### src/rtl/arb_pkg.sv
// Shared definitions for the round-robin lock arbiter.
package arb_pkg;

  // Reset value of the priority pointer: requester 0 starts with top priority.
  // Sliced to the arbiter width by the user.
  localparam logic [63:0] PRIO_RST = 64'd1;

  // Ceiling log2, used to confirm the hold counter can reach MAXHOLD-1.
  function automatic int clog2(input int v);
    int r;
    r = 0;
    while ((1 << r) < v) r++;
    return r;
  endfunction

endpackage

### src/rtl/rr_pick.sv
// Combinational cyclic priority picker. The winner is the first set req bit at
// or above the one-hot prio bit, wrapping from N-1 back to 0.
module rr_pick #(
  parameter int N = 8
) (
  input  logic [N-1:0] req,
  input  logic [N-1:0] prio,
  output logic [N-1:0] win,
  output logic         any
);

  logic [2*N-1:0] dbl;
  logic [2*N-1:0] dbl_sub;
  logic [2*N-1:0] dbl_win;

  // Doubled-vector borrow chain: subtracting prio clears the first request at
  // or above it; the upper copy catches the wrap-around case.
  always_comb begin
    dbl     = {req, req};
    dbl_sub = dbl - {{N{1'b0}}, prio};
    dbl_win = dbl & ~dbl_sub;
    win     = dbl_win[N-1:0] | dbl_win[2*N-1:N];
    any     = |req;
  end

endmodule

### src/rtl/rr_lock_arb.sv
// Round-robin arbiter with registered one-hot grant, a rotating priority
// pointer and a bounded per-requester lock (hold) mode.
//
// Handshake: a requester owns the resource in every cycle its g bit is high.
// There is no acknowledge; g is a pure function of state registered on the
// clock edge at which req/lock are sampled. en=0 freezes all state.
module rr_lock_arb
  import arb_pkg::*;
#(
  parameter int N       = 8,
  parameter int MAXHOLD = 4,
  parameter int CW      = 3
) (
  input  logic         clk,
  input  logic         rst,
  input  logic         en,
  input  logic [N-1:0] req,
  input  logic [N-1:0] lock,
  output logic [N-1:0] g,
  output logic         gvalid,
  output logic [N-1:0] prio
);

  localparam logic [CW-1:0] HOLD_LAST = CW'(MAXHOLD - 1);

  if ((CW < clog2(MAXHOLD)) || (MAXHOLD < 1)) begin : g_param_check
    $error("rr_lock_arb: CW too narrow for MAXHOLD, or MAXHOLD < 1");
  end

  logic [N-1:0]  g_q, g_d;
  logic [N-1:0]  prio_q, prio_d;
  logic          gvalid_q, gvalid_d;
  logic [CW-1:0] holdcnt_q, holdcnt_d;

  logic [N-1:0]  win;
  logic          any;
  logic          hold_ok;

  rr_pick #(.N(N)) u_pick (
    .req  (req),
    .prio (prio_q),
    .win  (win),
    .any  (any)
  );

  // The current holder keeps its grant while it still requests and locks and
  // has not used up its hold budget; otherwise arbitrate afresh.
  always_comb begin
    hold_ok   = (MAXHOLD > 1) && (|(g_q & req & lock)) && (holdcnt_q < HOLD_LAST);
    g_d       = g_q;
    prio_d    = prio_q;
    gvalid_d  = gvalid_q;
    holdcnt_d = holdcnt_q;
    if (en) begin
      if (hold_ok) begin
        holdcnt_d = holdcnt_q + CW'(1);
      end else begin
        holdcnt_d = '0;
        if (any) begin
          g_d      = win;
          prio_d   = {win[N-2:0], win[N-1]};
          gvalid_d = 1'b1;
        end else begin
          g_d      = '0;
          gvalid_d = 1'b0;
        end
      end
    end
  end

  // State registers with asynchronous reset.
  always_ff @(posedge clk or posedge rst) begin
    if (rst) begin
      g_q       <= '0;
      prio_q    <= PRIO_RST[N-1:0];
      gvalid_q  <= 1'b0;
      holdcnt_q <= '0;
    end else begin
      g_q       <= g_d;
      prio_q    <= prio_d;
      gvalid_q  <= gvalid_d;
      holdcnt_q <= holdcnt_d;
    end
  end

  assign g      = g_q;
  assign gvalid = gvalid_q;
  assign prio   = prio_q;

endmodule

### config.mk
export PLATFORM = ihp-sg13g2
export DESIGN_NAME = rr_lock_arb
export DESIGN_NICKNAME = d
export VERILOG_FILES = /design/src/rtl/arb_pkg.sv /design/src/rtl/rr_pick.sv /design/src/rtl/rr_lock_arb.sv
export SDC_FILE = /design/constraint.sdc
export NUM_CORES = 1
export LEC_CHECK = 0
export ABC_AREA = 1
export BUFFER_PORTS_ARGS = -buffer_cell sg13g2_buf_4
export CAP_MARGIN = 30
export CORE_UTILIZATION = 40
export CTS_BUF_LIST = sg13g2_buf_4 sg13g2_buf_8 sg13g2_buf_16
export CTS_CLUSTER_DIAMETER = 150
export DETAILED_ROUTE_END_ITERATION = 6
export HOLD_SLACK_MARGIN = 0.06
export PLACE_DENSITY = 0.63
export SKIP_LAST_GASP = 1
export SLEW_MARGIN = 20
export SYNTH_ARGS = -nofsm -noshare
export SYNTH_HDL_FRONTEND = slang
export SYNTH_SLANG_ARGS = --single-unit
### constraint.sdc
create_clock -name clk -period 4 [get_ports clk]
set_input_delay 1.2 -clock clk [delete_from_list [all_inputs] [get_ports clk]]
set_output_delay 1.2 -clock clk [all_outputs]
set_load 0.02 [all_outputs]
==> impl_metrics.yaml, run 1 <==
outcome:
  outcome: "finished, final reports clean"
route:
  ant_nets: 0
  wl_um: 4771
  wire_per_inst_um: 23.16
  via_per_inst: 5.757
  wl_metal4_um: 161
  metal2Wirelength_um: 2485
  first_iter_violations: 89
  num_vias: 1186
  dr_wl_metal3_um: 2124
  dr.pass1.iters: 4
  drc: 0
global_routing:
  grt_max_degree: 9
  grt_pass1_vias: 1215
  overflow: 0
  grt_pass1_wl_um: 7754
  antenna_found_initial: 0
  grt_use_total_pct: 5.982
run:
  drv_cap: 0
sta:
  period_needed_ps: 2408
  setup_tns_ps: 0
  slew_viol_final: 0
  relSlewSlack_pct: 87.56
  rsz0062_at_grt: "no"
  fin_crit_sh_pct: 60.20
  fanout_violations: 0
  fmaxAchievable_ghz: 0.4153
  clock-skew-final_ps: 2.296
  setup_violations: 0
  finalHoldViolations: 0
  worst_pin_slew_ps: 312.0
placed_design:
  dp_hpwl_um: 3950
  portBuffers: 35
  gp_congestion: 0.4835
  place_inst: 200
finish:
  post-route-util_pct: 52.46
  layout-drive-gt1-share_pct: 30.58
  final_common_cell: "buf_4"
  syn_to_final_growth_pct: 26.44
  final_cell_mix: "buf_4, nand2_1, nand3_1"
  fin_nets: 226
  final_cells: 206
  num_antenna_cells: 0
  n_fill_cell: 321
critical_path:
  arrival_ps: 2460
  path_delay_family: "simple AND/OR/NAND/NOR gates"
  crit_fanout: 8
  startpoint_type: "input pin"
  worstRegToRegCells: 10
  worstPathRequired_ps: 4050
  rrSetupSlack_ps: 2480
  r2r_end: "g[2]$_DFFE_PP0P_"
  max_stage_delay_ps: 250
  path_common_cell: "nand3_1"
  timing.rr.start: "g[3]$_DFFE_PP0P_"
  endpoint_kind: "flip-flop"
  crit_slowest_cell: "a21oi_1"
  crit_type: "input pin to flip-flop"
  worst-path-buf-inv: 3
  worst-path-stages: 11
  worstPathCellList: "buf_4, nand3_1, nand4_1, nor2_1, nand2_1, nand2_2, inv_4, a21oi_1, buf_1, nand3_1, o21ai_1"
clocking:
  cts_resized: 0
  cts.sinks: 19
  cts_hold_buf: 0
  tritoncts: "done"
  cts_buffers: 5
  cts_htree_levels: 2
  clk_path_buf_depth: 2
  cts_setup_buffers: 0
  path_clk_slew_ps: 40
  insertion_delay_ps: 180
  cts_root_buf: "buf_4"
floorplanning:
  ios: 36
  taps: 0
  coreArea_mm2: 0.005309
  die_h_um: 109.2
  die-area_mm2: 0.01193
  row_count: 19
  dieWidth_um: 109.2
  start_util_pct: 41.49
yosys:
  yosys_warnings: 1
  syn_area_mm2: 0.002203
  yosys.cell_types.count: 20
  synthCells: 163
  synthesis.nets: 182
  ys_seq_elements: 19
  ys_seq_area_share_pct: 42.26
  postSynthAreaPerCell_um2: 13.51
min_path:
  whs_path_depth: 2
  hp-start: "holdcnt_q[1]$_DFFE_PP0P_"
  min_to: "holdcnt_q[1]$_DFFE_PP0P_"
  hp-class: "flip-flop to flip-flop"
power:
  worst_ir_drop_vdd_mv: 2.847
  power_density_mw_per_mm2: 328.2
  leakage_nw: 173.2
-- area by class of cell --
type | instances | area [um^2] | share of cell area (%)
Multi-Input combinational cell | 117 | 1071 | 38.44
Clock buffer | 5 | 72.58 | 2.606
Inverter | 25 | 168.7 | 6.059
Timing Repair Buffer | 39 | 537.1 | 19.28
Clock inverter | 1 | 5.443 | 0.1954
Sequential cell | 19 | 930.8 | 33.42
-- registers in the layout (all words and copies together) (netlist names) --
register / flops
g: 8
holdcnt_q: 2
gvalid: 1
prio: 8
-- report_power, final --
group          switching [mW]  internal [mW]
clock network          0.0404         0.0466
registers              0.0519          0.379
logic                   0.219          0.178
-- kinds of logic (layout without fill, tap and decap cells) --
group	after synthesis	after routing	share of synthesized area (%)
buf+inv	27	70	9.143
flops	19	19	42.26
compound gates	17	17	7.166
simple gates	94	94	37.48
xor+xnor	6	6	3.954
-- per-layer routing --
metal,up-vias,track usage [%],part of all wire (%)
Metal5,-,0,0
Metal3,36,9.329,45
Metal1,622,-,-
Metal2,528,15.42,52
Metal4,0,0,3.4
-- stage by stage --
| stage | setup WS [ps] | hold WS, ps | power (mW) | instance area, um^2 |
|---|---|---|---|---|
| 2_1_floorplan | 1801 | 265.5 | 0.6732 | 2203 |
| 3_3_place_gp | 1452 | 304.5 | 0.8353 | 2707 |
| 3_5_place_dp | 1433 | 298.6 | 0.8321 | 2707 |
| 4_1_cts | 1620 | 308.2 | 0.9213 | 2785 |
| 5_1_grt | 1454 | 323.5 | 0.9775 | 2785 |
| 6_report | 1592 | 313.0 | 0.9142 | 2785 |
-- worst reg2reg max path, stage by stage (launching register included) --
cell      delay, ps
dfrbpq_1        200
nand3_1          50
nand4_1         160
nor2_1          100
nand2_1          90
nand2_2         100
inv_4            50
a21oi_1         250
buf_1           190
nand3_1         130
o21ai_1          70
-- how the worst max path moves through the flow --
stage | slack (ps) | to | startpoint
after floorplan | 1800 | prio[7]$_DFFE_PP0P_ | req[1]
after global placement | 1450 | prio[0]$_DFFE_PP1P_ | req[7]
after global routing | 1450 | prio[0]$_DFFE_PP1P_ | req[3]
after detailed placement | 1430 | g[2]$_DFFE_PP0P_ | req[7]
final | 1590 | g[2]$_DFFE_PP0P_ | req[7]
after CTS | 1620 | prio[0]$_DFFE_PP1P_ | req[7]
-- cell usage after synthesis, drive strengths merged --
| library cell | n | area share (%) |
|---|---|---|
| a21o | 1 | 0.58 |
| a21oi | 4 | 1.6 |
| and2 | 3 | 1.2 |
| buf | 2 | 1.5 |
| dfrbpq | 19 | 42 |
| inv | 25 | 7.7 |
| nand2 | 46 | 17 |
| nand2b | 5 | 2.1 |
| nand3 | 24 | 9.9 |
| nand4 | 3 | 1.5 |
| nor2 | 8 | 2.6 |
| nor2b | 3 | 1.2 |
| nor4 | 2 | 1.5 |
| o21ai | 12 | 4.9 |
| xnor2 | 6 | 4.0 |
(Power assumes the default switching activity.)
==> run 2: changes to the inputs <==
==> constraint.sdc (replaced) <==
create_clock -name clk -period 2.23 [get_ports clk]
set_input_delay 0.669 -clock clk [delete_from_list [all_inputs] [get_ports clk]]
set_output_delay 0.669 -clock clk [all_outputs]
set_load 0.02 [all_outputs]
==> impl_metrics.yaml, run 2 (synthesized netlist as in run 1, its figures left out) <==
sta:
  fmaxAchievable_ghz: 0.5771
  setup_violations: 0
  worst_pin_slew_ps: 268.0
  fanout_violations: 0
  worst_slack_ps: 497.2
  fin_crit_sh_pct: 77.70
  clock-skew-final_ps: 6.284
  finalHoldViolations: 0
  relSlewSlack_pct: 89.31
  rsz0062_at_grt: "no"
  slew_viol_final: 0
  period_needed_ps: 1733
  setup_tns_ps: 0
clocking:
  cts_buffers: 5
  insertion_delay_ps: 190
  cts_resized: 0
  cts_hold_buf: 0
  cts_setup_buffers: 0
  cts_root_buf: "buf_4"
  clk_path_buf_depth: 2
  cts.sinks: 19
  tritoncts: "done"
  path_clk_slew_ps: 40
  cts_htree_levels: 2
route:
  ant_nets: 0
  num_vias: 1126
  wire_per_inst_um: 22.89
  top_layer: "Metal4"
  first_iter_violations: 72
  wl_um: 4739
  drc: 0
  dr_wl_metal3_um: 2117
  via_per_inst: 5.440
  dr.pass1.iters: 4
  metal2Wirelength_um: 2539
  wl_metal4_um: 81
finish:
  final_cell_mix: "buf_4, nand2_1, nand3_1"
  fin_nets: 227
  syn_to_final_growth_pct: 26.77
  num_antenna_cells: 0
  finalInstanceArea_mm2: 0.002792
  layout-drive-gt1-share_pct: 30.43
  final_common_cell: "buf_4"
min_path:
  whs_path_depth: 2
  hp-class: "flip-flop to flip-flop"
  min_to: "holdcnt_q[1]$_DFFE_PP0P_"
  hp-start: "holdcnt_q[1]$_DFFE_PP0P_"
placed_design:
  portBuffers: 35
  dp_hpwl_um: 3931
  placed_area_mm2: 0.002714
  gp_congestion: 0.4731
  pre_cts_ws_ps: 302.5
power:
  worst_ir_drop_vdd_mv: 6.185
  leakage_nw: 173.3
  power_density_mw_per_mm2: 581.9
  finalPower_mw: 1.625
critical_path:
  startpoint_type: "input pin"
  arrival_ps: 1800
  worstRegToRegCells: 17
  r2r_end: "prio[6]$_DFFE_PP0P_"
  rrSetupSlack_ps: 820
  setup.worst_path.start: "req[0]"
  crit_fanout: 5
  worstPathRequired_ps: 2300
  endpoint_kind: "flip-flop"
  timing.rr.start: "prio[0]$_DFFE_PP1P_"
  crit_type: "input pin to flip-flop"
outcome:
  outcome: "finished, final reports clean"
floorplanning:
  row_count: 19
  start_util_pct: 41.49
  dieWidth_um: 109.2
  die_h_um: 109.2
  taps: 0
  coreArea_mm2: 0.005309
  die-area_mm2: 0.01193
  ios: 36
global_routing:
  grt_max_degree: 9
  grt_use_total_pct: 5.939
  grt_pass1_wl_um: 7646
  grt_pass1_vias: 1190
  overflow: 0
  antenna_found_initial: 0
run:
  drv_cap: 0
## run 2: changes by cell type in the layout (fill, tap and decap cells not counted)
cell,delta
buf_1,+1
## run 2: final cells by class
type,instances,area (um^2)
Clock buffer,5,72.58
Clock inverter,1,5.443
Fill cell,321,2517
Inverter,25,168.7
Multi-Input combinational cell,117,1071
Sequential cell,19,930.8
Timing Repair Buffer,40,544.3
## run 2: per-stage QoR
step           utilization (%)  cells  hold WS [ps]
2_1_floorplan                -    163         265.5
3_5_place_dp             51.13    201         302.4
3_3_place_gp             51.13    201         279.9
4_1_cts                  52.60    207         313.0
6_report                 52.60    207         307.4
5_1_grt                  52.60    207         327.1
## run 2: how the worst max path moves through the flow
| stage | cells past startpoint | to |
|---|---|---|
| after floorplan | 17 | prio[7]$_DFFE_PP0P_ |
| after detailed placement | 12 | prio[6]$_DFFE_PP0P_ |
| after CTS | 12 | prio[6]$_DFFE_PP0P_ |
| final | 18 | prio[6]$_DFFE_PP0P_ |
| after global routing | 18 | prio[6]$_DFFE_PP0P_ |
| after global placement | 12 | prio[0]$_DFFE_PP1P_ |
## run 2: worst max-delay path: stages
cell	delay, ps
buf_4	70
inv_4	30
nand2_2	60
nand2_2	40
nand2_2	50
nand2_2	50
nand3_1	90
nand3_1	70
nand2_2	70
nand2_2	50
nand2_2	50
nand3_1	60
nand3_1	110
nor2b_1	80
nand2_1	60
nand2_1	40
nand3_1	90
nand2_1	50
## run 2: per-layer routing
metal   vias up  track usage, %
Metal4        0               0
Metal2      483           14.69
Metal1      626               -
Metal5        -               0
Metal3       17           9.715
## run 2: power breakdown
group | switching, mW | internal, mW
Combinational | 0.375 | 0.320
Sequential | 0.0896 | 0.679
Clock | 0.0768 | 0.0837
==> run 3: changes to the inputs <==
==> constraint.sdc (replaced) <==
create_clock -name clk -period 1.66 [get_ports clk]
set_input_delay 0.498 -clock clk [delete_from_list [all_inputs] [get_ports clk]]
set_output_delay 0.498 -clock clk [all_outputs]
set_load 0.02 [all_outputs]
==> impl_metrics.yaml, run 3 (synthesized netlist as in run 1, its figures left out) <==
finish:
  fin_nets: 240
  multiInputGateArea_mm2: 0.001071
  n_fill_cell: 317
  syn_to_final_growth_pct: 31.22
  layout-drive-gt1-share_pct: 29.55
  final_common_cell: "buf_4"
  seqCellArea_um2: 930.8
  num_antenna_cells: 0
  final_cell_mix: "buf_4, nand2_1, nand3_1"
  finalInstanceArea_mm2: 0.002890
route:
  wl_um: 4850
  ant_nets: 0
  drc: 0
  wire_per_inst_um: 22.05
  dr.pass1.iters: 4
  first_iter_violations: 70
  via_per_inst: 5.527
  num_vias: 1216
sta:
  finalHoldViolations: 0
  setup_tns_ps: 0
  fmaxAchievable_ghz: 0.6624
  clock-skew-final_ps: 4.630
  worst_pin_slew_ps: 271.4
  period_needed_ps: 1510
  fanout_violations: 0
  slew_viol_final: 0
  fin_crit_sh_pct: 90.95
  setup_violations: 0
  relSlewSlack_pct: 89.18
  rsz0062_at_grt: "no"
floorplanning:
  die_h_um: 109.2
  dieWidth_um: 109.2
  taps: 0
  start_util_pct: 41.49
  die-area_mm2: 0.01193
  row_count: 19
  coreArea_mm2: 0.005309
  ios: 36
power:
  switching_share_pct: 33.51
  worst_ir_drop_vdd_mv: 15.91
  intPower_mw: 1.486
  p_seq_share_pct: 46.2
  p_sw_uw: 748.8
  finalPower_mw: 2.235
  power_density_mw_per_mm2: 773.2
  combPwrFrac_pct: 44.1
  leakage_nw: 167.4
  power_frac_clock_pct: 9.7
critical_path:
  timing.rr.start: "prio[0]$_DFFE_PP1P_"
  crit_type: "input pin to flip-flop"
  rrSetupSlack_ps: 290
  worstRegToRegCells: 17
  startpoint_type: "input pin"
  crit_fanout: 4
  setup.worst_path.start: "req[1]"
  critPathCapture: "g[6]$_DFFE_PP0P_"
  endpoint_kind: "flip-flop"
  arrival_ps: 1570
  r2r_end: "g[6]$_DFFE_PP0P_"
  worstPathRequired_ps: 1720
run:
  drv_cap: 0
clocking:
  cts_hold_buf: 0
  tritoncts: "done"
  cts_buffers: 5
  clk_path_buf_depth: 2
  path_clk_slew_ps: 40
  cts_root_buf: "buf_4"
  cts_htree_levels: 2
  insertion_delay_ps: 190
  cts.sinks: 19
placed_design:
  dp_hpwl_um: 3991
  placed_area_mm2: 0.002811
  portBuffers: 35
  gp_congestion: 0.4727
global_routing:
  grt_pass1_vias: 1238
  grt_use_total_pct: 5.999
  grt_pass1_wl_um: 7898
  overflow: 0
  antenna_found_initial: 0
  grt_max_degree: 9
min_path:
  hp-class: "flip-flop to flip-flop"
outcome:
  outcome: "finished, final reports clean"
run 3: cell types whose count changed in the layout (fill, tap and decap cells not counted), sizes merged:
cell | previous run | this run
buf | 45 | 58
run 3: cell type report:
class,count,share of cell area (%)
Multi-Input combinational cell,117,37.04
Inverter,25,5.838
Clock inverter,1,0.1883
Timing Repair Buffer,53,22.22
Sequential cell,19,32.20
Clock buffer,5,2.511
run 3: worst min-delay path by stage:
stage	cells after the start	end	slack (ps)	start
finish	2	holdcnt_q[1]$_DFFE_PP0P_	290	holdcnt_q[1]$_DFFE_PP0P_
global route	2	holdcnt_q[1]$_DFFE_PP0P_	320	holdcnt_q[1]$_DFFE_PP0P_
CTS	2	holdcnt_q[1]$_DFFE_PP0P_	300	holdcnt_q[1]$_DFFE_PP0P_
detailed placement	2	holdcnt_q[1]$_DFFE_PP0P_	290	holdcnt_q[1]$_DFFE_PP0P_
global placement	2	holdcnt_q[1]$_DFFE_PP0P_	280	holdcnt_q[1]$_DFFE_PP0P_
floorplan	2	holdcnt_q[1]$_DFFE_PP0P_	270	holdcnt_q[1]$_DFFE_PP0P_
run 3: routing by layer:
metal	vias to the layer above	track usage, %	routed length, um
Metal1	650	-	-
Metal2	531	15.66	2580
Metal3	35	9.210	2129
Metal4	0	0	140
Metal5	-	0	0
run 3: critical path, stage by stage:
cell	delay, ps
buf_4	70
inv_2	30
nand2_2	40
nand2_2	40
nand2_2	50
nand2_2	40
nand3_1	90
nand3_1	70
nand2_2	60
nand2_2	50
nand2_2	60
nand2_2	40
nand2_2	50
nand2_2	50
nand3_1	110
nand2_1	60
nand3_1	100
o21ai_1	60
run 3: power by group through the flow:
stage	clock network, mW	registers [mW]	logic [mW]
final	0.218	1.03	0.985
after global placement	0	1.04	0.986
after CTS	0.221	1.04	0.995
after global routing	0.238	1.06	1.09
after floorplan	0	1.11	0.513
after detailed placement	0	1.04	0.991
run 3: what timing repair did:
item                       CTS  global route
setup buffers                0             0
setup endpoints to repair    0             5
gates resized for setup      0             1
run 3: metrics by stage:
step	worst slack, ps	std cells	util (%)	hold WS (ps)
2_1_floorplan	163.3	163	-	265.5
3_5_place_dp	-55.52	214	52.94	289.5
3_3_place_gp	-43.77	214	52.94	283.7
4_1_cts	141.0	220	54.41	299.7
6_report	150.3	220	54.44	294.2
5_1_grt	8.122	220	54.44	317.5
